**config.mk**
```make
export PLATFORM = ihp-sg13g2
export DESIGN_NAME = game_tick_gen_flat
export DESIGN_NICKNAME = d
export VERILOG_FILES = /design/src/rtl/game_tick_gen_if.sv /design/src/rtl/game_tick_gen.sv /design/src/flat_wrapper.sv
export SDC_FILE = /design/constraint.sdc
export NUM_CORES = 1
export LEC_CHECK = 0
export BUFFER_PORTS_ARGS = -buffer_cell sg13g2_buf_4
export CORE_ASPECT_RATIO = 1.4
export CORE_MARGIN = 35
export CORE_UTILIZATION = 30
export DETAILED_ROUTE_END_ITERATION = 8
export GPL_TIMING_DRIVEN = 0
export PLACE_DENSITY = 0.55
export SYNTH_ARGS = -nofsm -noshare
export SYNTH_HDL_FRONTEND = slang
export SYNTH_SLANG_ARGS = --single-unit
```
**constraint.sdc**
```tcl
create_clock -name clk -period 1.6 [get_ports clk]
set_input_delay 0.16 -clock clk [delete_from_list [all_inputs] [get_ports clk]]
set_output_delay 0.16 -clock clk [all_outputs]
set_load 0.05 [all_outputs]
```
**src/rtl/game_tick_gen_if.sv**
```systemverilog
// Control and tick bundle for the game tick generator.
// master: the game controller driving the generator; slave: the generator.
interface game_tick_gen_if #(
    parameter int CNT_W   = 11,
    parameter int NUM_CH  = 3,
    parameter int LEVEL_W = 3
);
    logic               pause;
    logic               period_load;
    logic [CNT_W-1:0]   period_in;
    logic               level_up;
    logic               level_clr;
    logic [NUM_CH-1:0]  tick;
    logic [LEVEL_W-1:0] level;
    logic               level_max;

    modport master (
        output pause, period_load, period_in, level_up, level_clr,
        input  tick, level, level_max
    );

    modport slave (
        input  pause, period_load, period_in, level_up, level_clr,
        output tick, level, level_max
    );
endinterface

```
**src/rtl/game_tick_gen.sv**
```systemverilog
// Programmable multi-channel game-rate tick generator.
// One base down-counter reloads to eff = max(R >> level, MIN_RELOAD) and fires a
// base event every eff+1 cycles; a free-running prescaler divides that event into
// binary-ratio channels (ch k fires on every 2**k-th base event).
module game_tick_gen #(
    parameter int CNT_W      = 11,
    parameter int NUM_CH     = 3,
    parameter int LEVEL_W    = 3,
    parameter int DEF_RELOAD = 2**CNT_W - 1,
    parameter int MIN_RELOAD = 63
) (
    input  logic           clk,
    input  logic           reset,
    game_tick_gen_if.slave bus
);
    localparam int               PRE_W = (NUM_CH > 1) ? NUM_CH - 1 : 1;
    localparam logic [CNT_W-1:0] MIN_R = CNT_W'(MIN_RELOAD);
    localparam logic [CNT_W-1:0] DEF_R = CNT_W'(DEF_RELOAD);

    logic [CNT_W-1:0]   reload;
    logic [CNT_W-1:0]   cnt;
    logic [LEVEL_W-1:0] level;
    logic [NUM_CH-1:0]  tick;
    logic [NUM_CH-1:0]  tick_nxt;
    logic [CNT_W-1:0]   eff;
    logic [CNT_W-1:0]   load_r;
    logic [CNT_W-1:0]   load_eff;
    logic               base_evt;

    function automatic logic [CNT_W-1:0] clamp_eff(input logic [CNT_W-1:0] rv,
                                                   input logic [LEVEL_W-1:0] lv);
        logic [CNT_W-1:0] sh;
        sh = rv >> lv;
        return (sh < MIN_R) ? MIN_R : sh;
    endfunction

    // Effective interval for the current R and for a reload value being latched.
    // A load uses the level held before this edge, even if the level also changes.
    always_comb begin
        eff      = clamp_eff(reload, level);
        load_r   = (bus.period_in < MIN_R) ? MIN_R : bus.period_in;
        load_eff = clamp_eff(load_r, level);
        base_evt = !bus.period_load && !bus.pause && (cnt == '0);
    end

    // Base interval counter and reload register: load > pause > count.
    always_ff @(posedge clk) begin
        if (reset) begin
            reload <= DEF_R;
            cnt    <= '0;
        end else if (bus.period_load) begin
            reload <= load_r;
            cnt    <= load_eff;
        end else if (!bus.pause) begin
            if (cnt != '0) cnt <= cnt - 1'b1;
            else           cnt <= eff;
        end
    end

    // Prescaler and per-channel tick decode; absent for a single channel.
    generate
        if (NUM_CH > 1) begin : g_pre
            logic [PRE_W-1:0]  pre;
            logic [NUM_CH-2:0] tick_hi;

            // Prescaler advances once per base event and restarts on a load.
            always_ff @(posedge clk) begin
                if (reset)                pre <= '0;
                else if (bus.period_load) pre <= '0;
                else if (base_evt)        pre <= pre + 1'b1;
            end

            // Channel k fires when the low k prescaler bits are all zero.
            always_comb begin
                tick_hi = '0;
                for (int k = 1; k < NUM_CH; k++)
                    tick_hi[k-1] = base_evt && ((pre & PRE_W'((1 << k) - 1)) == '0);
            end

            assign tick_nxt = {tick_hi, base_evt};
        end else begin : g_nopre
            assign tick_nxt = base_evt;
        end
    endgenerate

    // Registered one-cycle tick pulses.
    always_ff @(posedge clk) begin
        if (reset) tick <= '0;
        else       tick <= tick_nxt;
    end

    // Difficulty level: clear wins over up, up saturates at the top level.
    always_ff @(posedge clk) begin
        if (reset)                               level <= '0;
        else if (bus.level_clr)                  level <= '0;
        else if (bus.level_up && (level != '1))  level <= level + 1'b1;
    end

    assign bus.tick      = tick;
    assign bus.level     = level;
    assign bus.level_max = (level == '1);
endmodule

```
**src/flat_wrapper.sv**
```systemverilog
// flat-port wrapper written by rule: the top's interface ports become plain ports
module game_tick_gen_flat 
#(
    parameter int CNT_W      = 11,
    parameter int NUM_CH     = 3,
    parameter int LEVEL_W    = 3,
    parameter int DEF_RELOAD = 2**CNT_W - 1,
    parameter int MIN_RELOAD = 63
)
  (clk, reset, bus_pause, bus_period_load, bus_period_in, bus_level_up, bus_level_clr, bus_tick, bus_level, bus_level_max);
  game_tick_gen_if #(.CNT_W(CNT_W), .NUM_CH(NUM_CH), .LEVEL_W(LEVEL_W)) bus_i ();
  input  logic clk;
  input  logic reset;
  input wire logic [$bits(bus_i.pause)-1:0] bus_pause;
  input wire logic [$bits(bus_i.period_load)-1:0] bus_period_load;
  input wire logic [$bits(bus_i.period_in)-1:0] bus_period_in;
  input wire logic [$bits(bus_i.level_up)-1:0] bus_level_up;
  input wire logic [$bits(bus_i.level_clr)-1:0] bus_level_clr;
  output wire logic [$bits(bus_i.tick)-1:0] bus_tick;
  output wire logic [$bits(bus_i.level)-1:0] bus_level;
  output wire logic [$bits(bus_i.level_max)-1:0] bus_level_max;
  assign bus_i.pause = bus_pause;
  assign bus_i.period_load = bus_period_load;
  assign bus_i.period_in = bus_period_in;
  assign bus_i.level_up = bus_level_up;
  assign bus_i.level_clr = bus_level_clr;
  assign bus_tick = bus_i.tick;
  assign bus_level = bus_i.level;
  assign bus_level_max = bus_i.level_max;
  game_tick_gen #(.CNT_W(CNT_W), .NUM_CH(NUM_CH), .LEVEL_W(LEVEL_W), .DEF_RELOAD(DEF_RELOAD), .MIN_RELOAD(MIN_RELOAD)) u_core (.clk(clk), .reset(reset), .bus(bus_i));
endmodule
```
==> results.sh, run 1 <==
export IMPL_reg2reg_setup_slack_ns=0.14
export IMPL_mapped_avg_cell_area_sq_um=15.3
export IMPL_netlist_top_cells_area="dfrbpq_1, mux2_1, mux4_1"
export IMPL_path_max_fanout=8
export IMPL_ios=24
export IMPL_finalWorstPathRequiredPeriod_ns=1.46
export IMPL_wl_per_cell_microns=28.2
export IMPL_synth_warnings=1
export IMPL_wirelength_metal2_microns=5580
export IMPL_rsz0062_at_grt="no"
export IMPL_critical_path_cell_sequence="buf_8, buf_2, buf_2, buf_2, buf_2, a21oi_1, a221oi_1, a21o_1, o21ai_1"
export IMPL_cts_root_buf="buf_4"
export IMPL_netlist_area_leader_share_pct=34.4
export IMPL_die_area_sq_um=36100
export IMPL_power_share_switching_pct=21.1
export IMPL_grt_busiest_layer="Metal2"
export IMPL_die_width_microns=171
export IMPL_start_kind="register"
export IMPL_max_clock_path_buffers=2
export IMPL_placement_setup_worst_slack_ns=-0.00127
export IMPL_final_period_utilization_pct=91.0
export IMPL_fin_worst_hold_slack_ns=0.0782
export IMPL_layout_commonest_cell="buf_4"
export IMPL_use_metal4_pct=0.0972
export IMPL_worst_path_largest_cell_delay_ns=0.23
export IMPL_fin_skew_ns=0.00746
export IMPL_metal4_length_microns=519
export IMPL_relSlewSlack_pct=82.9
export IMPL_status="finished clean"
export IMPL_critical_path_slowest_cell="a221oi_1"
export IMPL_vdd_ir_drop_worst_mv=6.31
export IMPL_achievable_frequency_ghz=0.687
export IMPL_overflow=0
export IMPL_path_class="reg -> reg"
export IMPL_grt_pass1_wl_microns=15700
export IMPL_cts_sink_count=30
export IMPL_area_growth_synth_to_final_pct=19.1
export IMPL_pwr_share_clk_pct=22.2
export IMPL_power_switching_mw=0.375
export IMPL_mostFrequentLayoutCells="buf_4, dfrbpq_1, tiehi"
export IMPL_core_region_area_sq_um=13700
export IMPL_detailedRoute_firstPassIterationCount=4
export IMPL_final_setup_tns_ns=0
export IMPL_antenna_found_initial=0
export IMPL_metal3_length_microns=4030
export IMPL_place_congestion=0.481
export IMPL_grt_total_usage_pct=3.95
export IMPL_critical_path_top_cell_by_count="buf_2"
export IMPL_via_count=2287
export IMPL_hp_class="in -> reg"
export IMPL_intPower_mw=1.40
export IMPL_crit_required_ns=1.70
export IMPL_drv_fanout=0
export IMPL_worst_slew_pin_transition_ns=0.429
export IMPL_cp_arrival_ns=1.56
export IMPL_cts_buffers_inserted=9
export IMPL_nWellTaps=0
export IMPL_final_setup_viol_count=0
export IMPL_grt_max_degree=9
export IMPL_fin_ws_ns=0.144
export IMPL_tritoncts="built"
export IMPL_timing_hold_violations_final=0
export IMPL_timing_final_max_slew_violations=0
export IMPL_port_buffer_count=23
export IMPL_clk_transition_reported_paths_ns=0.04
export IMPL_register_bit_count_reported_by_yosys=30
export IMPL_maxCapViolCount=0
export IMPL_ys_flop_type="dfrbpq_1"
export IMPL_n_antenna_cell=0
export IMPL_clkLatencyLatePin_ns=0.22
export IMPL_detailedPlacementHpwl_microns=8310
export IMPL_synth_area_sq_um=4270
export IMPL_grt_metal3_usage_pct=5.78
export IMPL_seq_area_frac_synth_pct=34.4
export IMPL_final_net_count=376
export IMPL_cell_count_after_synthesis=279
export IMPL_grt_metal2_usage_pct=10.4
export IMPL_first_global_vias=2308
export IMPL_final_antenna_net_count=0
export IMPL_hold_fix_buffers_cts=0
export IMPL_power_per_cell_area_nw_per_um2=349
export IMPL_leakagePower_nw=554
export IMPL_routed_wirelength_microns=10100
export IMPL_synth_lib_cells_used_distinct=36
export IMPL_top_cell_family_by_delay_on_the_critical_path="buffers and inverters"
export IMPL_initial_utilization_pct=31.3
export IMPL_fillers=903
export IMPL_critical_path_buf_inv_count=5
export IMPL_cp_end_kind="register"
export IMPL_drtIter0Drc=123
export IMPL_post_route_drc_count=0
export IMPL_combinationalPowerShare_pct=17.4
export IMPL_drive_gt1_share_pct=14.2
export IMPL_std_cell_rows=36
export IMPL_synth_top_cell_by_area="dfrbpq_1"
export IMPL_power_sequential_fraction_pct=60.4
export IMPL_cts_htree_levels=3
export IMPL_drt_vias_per_instance=6.37
export IMPL_die_height_microns=211
==> flip-flops by register name (all words and copies together), names as in the netlist <==
signal and count:
u_core.bus.level 3, u_core.bus.tick 3, u_core.cnt 11, u_core.g_pre.pre 2, u_core.reload 11
==> what timing repair did <==
item / 4_1_cts / 5_1_grt
gates resized for setup: 1 / 2
setup buffers: 0 / 1
setup endpoints to repair: 1 / 2
pin swaps: 0 / 2
==> metal layers <==
layer / up-vias / share of wire [%]
Metal1: 1162 / -
Metal3: 69 / 40
Metal2: 1056 / 55
Metal4: 0 / 5.1
Metal5: - / 0
==> cell usage after synthesis (2+ instances only) <==
cell / number
nor4_1: 2
dfrbpq_1: 30
a21oi_1: 21
mux4_1: 9
buf_1: 10
nor2_1: 28
nand3_1: 12
xnor2_1: 3
a21o_1: 6
nor3_1: 8
or3_1: 2
a22oi_1: 7
and2_1: 4
o21ai_1: 25
a221oi_1: 8
xor2_1: 4
nor2b_1: 8
buf_2: 3
inv_1: 10
buf_8: 3
nand2_1: 20
nand2b_1: 9
nand3b_1: 6
nor4_2: 2
mux2_1: 19
or2_1: 9
inv_2: 2
==> stage by stage <==
step                util (%)  power (mW)  instances  instance area [sq um]
global placement        35.2        1.38        331                   4810
CTS                     37.1        1.79        358                   5070
floorplan                  -        1.29        308                   4480
detailed placement      36.1        1.39        347                   4930
global route            37.2        1.86        359                   5080
finish                  37.2        1.77        359                   5080
==> path summary, 6_finish.rpt <==
kind	startpoint	to	depth (start not counted)
max	u_core.bus.level[1]$_SDFFE_PP0P_	u_core.cnt[5]$_SDFFE_PP0P_	9
min	bus_level_clr	u_core.bus.level[2]$_SDFFE_PP0P_	2
max reg2reg	u_core.bus.level[1]$_SDFFE_PP0P_	u_core.cnt[5]$_SDFFE_PP0P_	9
min reg2reg	u_core.g_pre.pre[1]$_SDFFE_PP0P_	u_core.bus.tick[2]$_SDFF_PP0_	1
==> layout make-up <==
class	instances	area, sq um	area share, %
Clock inverter	2	10.9	0.214
Tie cell	30	218	4.28
Buffer	17	185	3.64
Clock buffer	9	131	2.57
Sequential cell	30	1470	28.9
Timing Repair Buffer	40	463	9.10
Multi-Input combinational cell	219	2540	49.9
Inverter	12	68.9	1.36
==> power groups by stage <==
stage / Clock (mW) / Combinational (mW) / Sequential [mW]
6_report: 0.394 / 0.308 / 1.07
5_1_grt: 0.445 / 0.340 / 1.08
4_1_cts: 0.415 / 0.306 / 1.07
3_5_place_dp: 0 / 0.305 / 1.08
3_3_place_gp: 0 / 0.297 / 1.08
2_1_floorplan: 0 / 0.211 / 1.08
==> cell families (layout without fill, tap and decap cells) <==
logic type	after synthesis	count (layout)	synth area share (%)
flip-flops	30	30	34.4
other	1	30	0.170
AO/OA/AOI/OAI	67	67	16.1
multiplexers	29	29	16.6
XOR/XNOR	7	7	2.38
AND/OR/NAND/NOR	116	116	24.4
buffers and inverters	29	80	5.95
No activity file was read; power rests on OpenSTA's default activity.
==> run 2, diff against run 1 <==
CORE_ASPECT_RATIO = 1.2   (was 1.4)
==> run 2 against run 1 <==
Against the previous run: final area fell by 0.14%; total power about the same; register-to-register slack lost 0.04 ns; clock skew down 0.0042 ns; global-route usage is essentially flat; clock power barely moved; utilization is 0.28 points higher; routed wire length shrank 2.4%; highest routed layer unchanged.
==> results.sh, run 2 (synthesized netlist as in run 1, its figures left out) <==
export IMPL_worst_slew_pin_transition_ns=0.409
export IMPL_fin_worst_hold_slack_ns=0.0719
export IMPL_stdcell_count=358
export IMPL_final_core_util_pct=37.5
export IMPL_hold_fix_buffers_cts=0
export IMPL_final_antenna_net_count=0
export IMPL_cts_sink_count=30
export IMPL_crit_reg2reg_capture="u_core.cnt[5]$_SDFFE_PP0P_"
export IMPL_worst_r2r_cell_count=9
export IMPL_cts_buffers_inserted=9
export IMPL_relSlewSlack_pct=83.7
export IMPL_drt_vias_per_instance=6.25
export IMPL_die_area_sq_um=35900
export IMPL_grt_max_degree=9
export IMPL_fin_ws_ns=0.104
export IMPL_placement_setup_worst_slack_ns=-0.0143
export IMPL_clkLatencyLatePin_ns=0.22
export IMPL_max_clock_path_buffers=2
export IMPL_grt_pass1_wl_microns=15600
export IMPL_power_switching_mw=0.375
export IMPL_path_class="reg -> reg"
export IMPL_status="finished clean"
export IMPL_via_count=2237
export IMPL_routed_wirelength_microns=9890
export IMPL_r2r_start="u_core.bus.level[1]$_SDFFE_PP0P_"
export IMPL_final_setup_tns_ns=0
export IMPL_cp_arrival_ns=1.60
export IMPL_pwr_share_clk_pct=22.1
export IMPL_power_share_switching_pct=21.1
export IMPL_final_period_utilization_pct=93.5
export IMPL_power_per_cell_area_nw_per_um2=350
export IMPL_timing_final_max_slew_violations=0
export IMPL_reg2reg_setup_slack_ns=0.10
export IMPL_overflow=0
export IMPL_die_height_microns=201
export IMPL_die_width_microns=179
export IMPL_drtIter0Drc=94
export IMPL_port_buffer_count=23
export IMPL_start_kind="register"
export IMPL_cts_root_buf="buf_4"
export IMPL_clk_transition_reported_paths_ns=0.04
export IMPL_crit_required_ns=1.70
export IMPL_final_setup_viol_count=0
export IMPL_maxCapViolCount=0
export IMPL_initial_utilization_pct=31.5
export IMPL_critical_path_startpoint="u_core.bus.level[1]$_SDFFE_PP0P_"
export IMPL_n_antenna_cell=0
export IMPL_wl_per_cell_microns=27.6
export IMPL_drv_fanout=0
export IMPL_post_route_drc_count=0
export IMPL_layout_commonest_cell="buf_4"
export IMPL_core_region_area_sq_um=13500
export IMPL_detailedRoute_firstPassIterationCount=4
export IMPL_cp_end_kind="register"
export IMPL_area_growth_synth_to_final_pct=18.9
export IMPL_power_sequential_fraction_pct=60.5
export IMPL_nWellTaps=0
export IMPL_detailedPlacementHpwl_microns=8090
export IMPL_place_congestion=0.479
export IMPL_achievable_frequency_ghz=0.668
export IMPL_cts_htree_levels=3
export IMPL_tritoncts="built"
export IMPL_mostFrequentLayoutCells="buf_4, dfrbpq_1, tiehi"
export IMPL_first_global_vias=2343
export IMPL_timing_hold_violations_final=0
export IMPL_ios=24
export IMPL_antenna_found_initial=0
export IMPL_leakagePower_nw=544
export IMPL_grt_total_usage_pct=3.91
export IMPL_path_max_fanout=8
export IMPL_rsz0062_at_grt="no"
export IMPL_finalInstanceArea_sq_um=5070
export IMPL_layout_top_registers="u_core.cnt (11), u_core.reload (11)"
export IMPL_combinationalPowerShare_pct=17.4
export IMPL_holdCritStartpoint="bus_level_clr"
export IMPL_std_cell_rows=33
export IMPL_vdd_ir_drop_worst_mv=5.53
export IMPL_final_net_count=375
export IMPL_finalWorstPathRequiredPeriod_ns=1.50
export IMPL_hp_class="in -> reg"
export IMPL_post_dp_cell_area_sq_um=4930
export IMPL_worst_setup_path_endpoint="u_core.cnt[5]$_SDFFE_PP0P_"
export IMPL_drive_gt1_share_pct=14.2
export IMPL_fin_skew_ns=0.00324
export IMPL_placed_cells=347
export IMPL_intPower_mw=1.40
export IMPL_fillers=906
export IMPL_design_power_mw=1.77
run 2: cell count changes in the layout (fill, tap and decap cells not counted):
cell / previous run / this run
buf_1: 24 / 23
run 2: what timing repair did:
action | 4_1_cts | 5_1_grt
setup buffers | 0 | 0
cloned | 0 | 0
resized for setup | 1 | 2
setup endpoints to repair | 1 | 2
pin swaps | 1 | 1
run 2: worst min-delay path by stage:
stage	cells past startpoint	slack, ns	endpoint
floorplan	1	0.22	u_core.bus.level[1]$_SDFFE_PP0P_
global placement	1	0.25	u_core.bus.tick[2]$_SDFF_PP0_
detailed placement	1	0.26	u_core.bus.tick[2]$_SDFF_PP0_
CTS	2	0.06	u_core.bus.level[1]$_SDFFE_PP0P_
global route	2	0.05	u_core.bus.level[1]$_SDFFE_PP0P_
finish	2	0.07	u_core.bus.level[1]$_SDFFE_PP0P_
run 2: area by class of cell:
| class | instances | area, sq um | share of cell area [%] |
|---|---|---|---|
| Buffer | 17 | 185 | 3.65 |
| Clock buffer | 9 | 131 | 2.57 |
| Clock inverter | 2 | 10.9 | 0.215 |
| Inverter | 12 | 68.9 | 1.36 |
| Multi-Input combinational cell | 219 | 2540 | 50.0 |
| Sequential cell | 30 | 1470 | 29.0 |
| Tie cell | 30 | 218 | 4.29 |
| Timing Repair Buffer | 39 | 455 | 8.97 |
run 2: layer usage:
metal / up-vias / track usage [%] / wire length, microns
Metal1: 1157 / - / -
Metal2: 1037 / 9.98 / 5400
Metal3: 43 / 6.06 / 4230
Metal4: 0 / 0 / 260
Metal5: - / 0 / 0
run 2: power by group through the flow:
stage	combinational, mW	clock [mW]	sequential (mW)
floorplan	0.211	0	1.08
global placement	0.297	0	1.08
detailed placement	0.304	0	1.08
CTS	0.306	0.412	1.07
global route	0.339	0.444	1.08
finish	0.308	0.392	1.07
run 2: critical path, cell delays in order, from the launching register on:
cell and delay, ns:
dfrbpq_1 0.20, buf_8 0.10, buf_2 0.10, buf_2 0.14
buf_2 0.12, buf_2 0.13, a21oi_1 0.08, a221oi_1 0.27
a21o_1 0.17, o21ai_1 0.07
==> run 3, diff against run 2 <==
==> constraint.sdc (replaced) <==
create_clock -name clk -period 1.6 [get_ports clk]
set_input_delay 0.32 -clock clk [delete_from_list [all_inputs] [get_ports clk]]
set_output_delay 0.32 -clock clk [all_outputs]
set_load 0.05 [all_outputs]
==> run 3 against run 2 <==
Against the previous run: global-route usage did not move; setup slack got worse by 0.0018 ns; via count rose by 0.27%; non-clock buffer count did not move; final area barely moved; critical path depth did not move; fmax fell by 0.12%; die area did not move.
==> results.sh, run 3 (synthesized netlist as in run 1, its figures left out) <==
export IMPL_status="finished clean"
export IMPL_area_growth_synth_to_final_pct=19.0
export IMPL_cts_sink_count=30
export IMPL_rsz0062_at_grt="no"
export IMPL_wl_per_cell_microns=27.6
export IMPL_power_per_cell_area_nw_per_um2=349
export IMPL_cp_end_kind="register"
export IMPL_fillers=906
export IMPL_maxCapViolCount=0
export IMPL_initial_utilization_pct=31.5
export IMPL_via_count=2243
export IMPL_timing_final_max_slew_violations=0
export IMPL_max_clock_path_buffers=2
export IMPL_cts_buffers_inserted=9
export IMPL_hp_class="in -> reg"
export IMPL_worst_path_largest_cell_delay_ns=0.27
export IMPL_detailedPlacementHpwl_microns=8090
export IMPL_drt_vias_per_instance=6.27
export IMPL_wirelength_metal2_microns=5380
export IMPL_first_global_vias=2343
export IMPL_leakagePower_nw=544
export IMPL_die_height_microns=201
export IMPL_relSlewSlack_pct=83.7
export IMPL_fin_ws_ns=0.102
export IMPL_final_setup_viol_count=0
export IMPL_die_area_sq_um=35900
export IMPL_critical_path_top_cell_by_count="buf_2"
export IMPL_tritoncts="built"
export IMPL_timing_hold_violations_final=0
export IMPL_metal3_length_microns=4230
export IMPL_sequential_cell_area_sq_um=1470
export IMPL_clkLatencyLatePin_ns=0.22
export IMPL_ios=24
export IMPL_placement_setup_worst_slack_ns=-0.0143
export IMPL_fin_skew_ns=0.00324
export IMPL_antenna_found_initial=0
export IMPL_grt_max_degree=9
export IMPL_detailedRoute_firstPassIterationCount=4
export IMPL_achievable_frequency_ghz=0.668
export IMPL_path_max_fanout=8
export IMPL_grt_pass1_wl_microns=15600
export IMPL_final_period_utilization_pct=93.6
export IMPL_finalWorstPathRequiredPeriod_ns=1.50
export IMPL_path_class="reg -> reg"
export IMPL_cp_arrival_ns=1.60
export IMPL_die_width_microns=179
export IMPL_drv_fanout=0
export IMPL_reg2reg_setup_slack_ns=0.10
export IMPL_multi_input_comb_area_sq_um=2540
export IMPL_cts_htree_levels=3
export IMPL_metal4_length_microns=285
export IMPL_worst_slew_pin_transition_ns=0.409
export IMPL_vdd_ir_drop_worst_mv=5.53
export IMPL_final_antenna_net_count=0
export IMPL_place_congestion=0.479
export IMPL_drtIter0Drc=94
export IMPL_crit_required_ns=1.70
export IMPL_n_antenna_cell=0
export IMPL_top_layer="Metal4"
export IMPL_final_core_util_pct=37.5
export IMPL_critical_path_slowest_cell="a221oi_1"
export IMPL_final_net_count=375
export IMPL_layout_commonest_cell="buf_4"
export IMPL_critical_path_cell_sequence="buf_8, buf_2, buf_2, buf_2, buf_2, a21oi_1, a221oi_1, a21o_1, o21ai_1"
export IMPL_start_kind="register"
export IMPL_nWellTaps=0
export IMPL_grt_total_usage_pct=3.91
export IMPL_fin_worst_hold_slack_ns=0.232
export IMPL_hold_fix_buffers_cts=0
export IMPL_std_cell_rows=33
export IMPL_cts_root_buf="buf_4"
export IMPL_layout_top_registers="u_core.cnt (11), u_core.reload (11)"
export IMPL_core_region_area_sq_um=13500
export IMPL_routed_wirelength_microns=9890
export IMPL_port_buffer_count=23
export IMPL_clk_transition_reported_paths_ns=0.04
export IMPL_overflow=0
export IMPL_mostFrequentLayoutCells="buf_4, dfrbpq_1, tiehi"
export IMPL_post_route_drc_count=0
export IMPL_drive_gt1_share_pct=14.5
[run 3: changes by cell type in the layout (fill, tap and decap cells not counted)]
cell / previous run / this run
inv_1: 12 / 11
inv_2: 2 / 3
[run 3: repair_timing]
item,4_1_cts,5_1_grt
setup buffers,0,0
gates cloned,0,0
pin swaps,1,1
endpoints found under the hold margin,0,0
setup endpoints to repair,1,3
resized for setup,1,3
[run 3: metrics by stage]
| stage | std cells | setup TNS (ns) | power [mW] | cell area [sq um] |
|---|---|---|---|---|
| after floorplan | 308 | 0 | 1.29 | 4480 |
| after global placement | 331 | 0 | 1.38 | 4810 |
| after detailed placement | 347 | -0.0244 | 1.39 | 4930 |
| after CTS | 358 | 0 | 1.79 | 5070 |
| after global routing | 358 | 0 | 1.86 | 5080 |
| final | 358 | 0 | 1.77 | 5080 |
[run 3: cell type report]
cell class | count | area share [%]
timing repair buffer | 39 | 8.97
buffer | 17 | 3.65
clock buffer | 9 | 2.57
multi-input combinational | 219 | 50.0
inverter | 12 | 1.39
tie | 30 | 4.29
sequential | 30 | 28.9
clock inverter | 2 | 0.214
[run 3: where the power goes]
group | switching, mW | total (mW) | internal [mW]
sequential | 0.0339 | 1.07 | 1.04
clock | 0.183 | 0.392 | 0.209
combinational | 0.158 | 0.308 | 0.151
[run 3: routing by layer]
| metal | global-route usage (%) | vias to the layer above |
|---|---|---|
| Metal4 | 0 | 0 |
| Metal5 | 0 | - |
| Metal2 | 9.98 | 1039 |
| Metal1 | - | 1157 |
| Metal3 | 6.06 | 47 |
[run 3: worst max-delay path, delay by kind of cell (launching register included)]
family / cells / cell delay [ns]
buf+inv: 5 / 0.59
compound gates: 4 / 0.59
flops: 1 / 0.20
[run 3: final timing paths]
check / cells past startpoint / start / endpoint
min: 2 / bus_level_clr / u_core.bus.level[1]$_SDFFE_PP0P_
min reg2reg: 1 / u_core.g_pre.pre[1]$_SDFFE_PP0P_ / u_core.bus.tick[2]$_SDFF_PP0_
max: 9 / u_core.bus.level[1]$_SDFFE_PP0P_ / u_core.cnt[5]$_SDFFE_PP0P_
max reg2reg: 9 / u_core.bus.level[1]$_SDFFE_PP0P_ / u_core.cnt[5]$_SDFFE_PP0P_
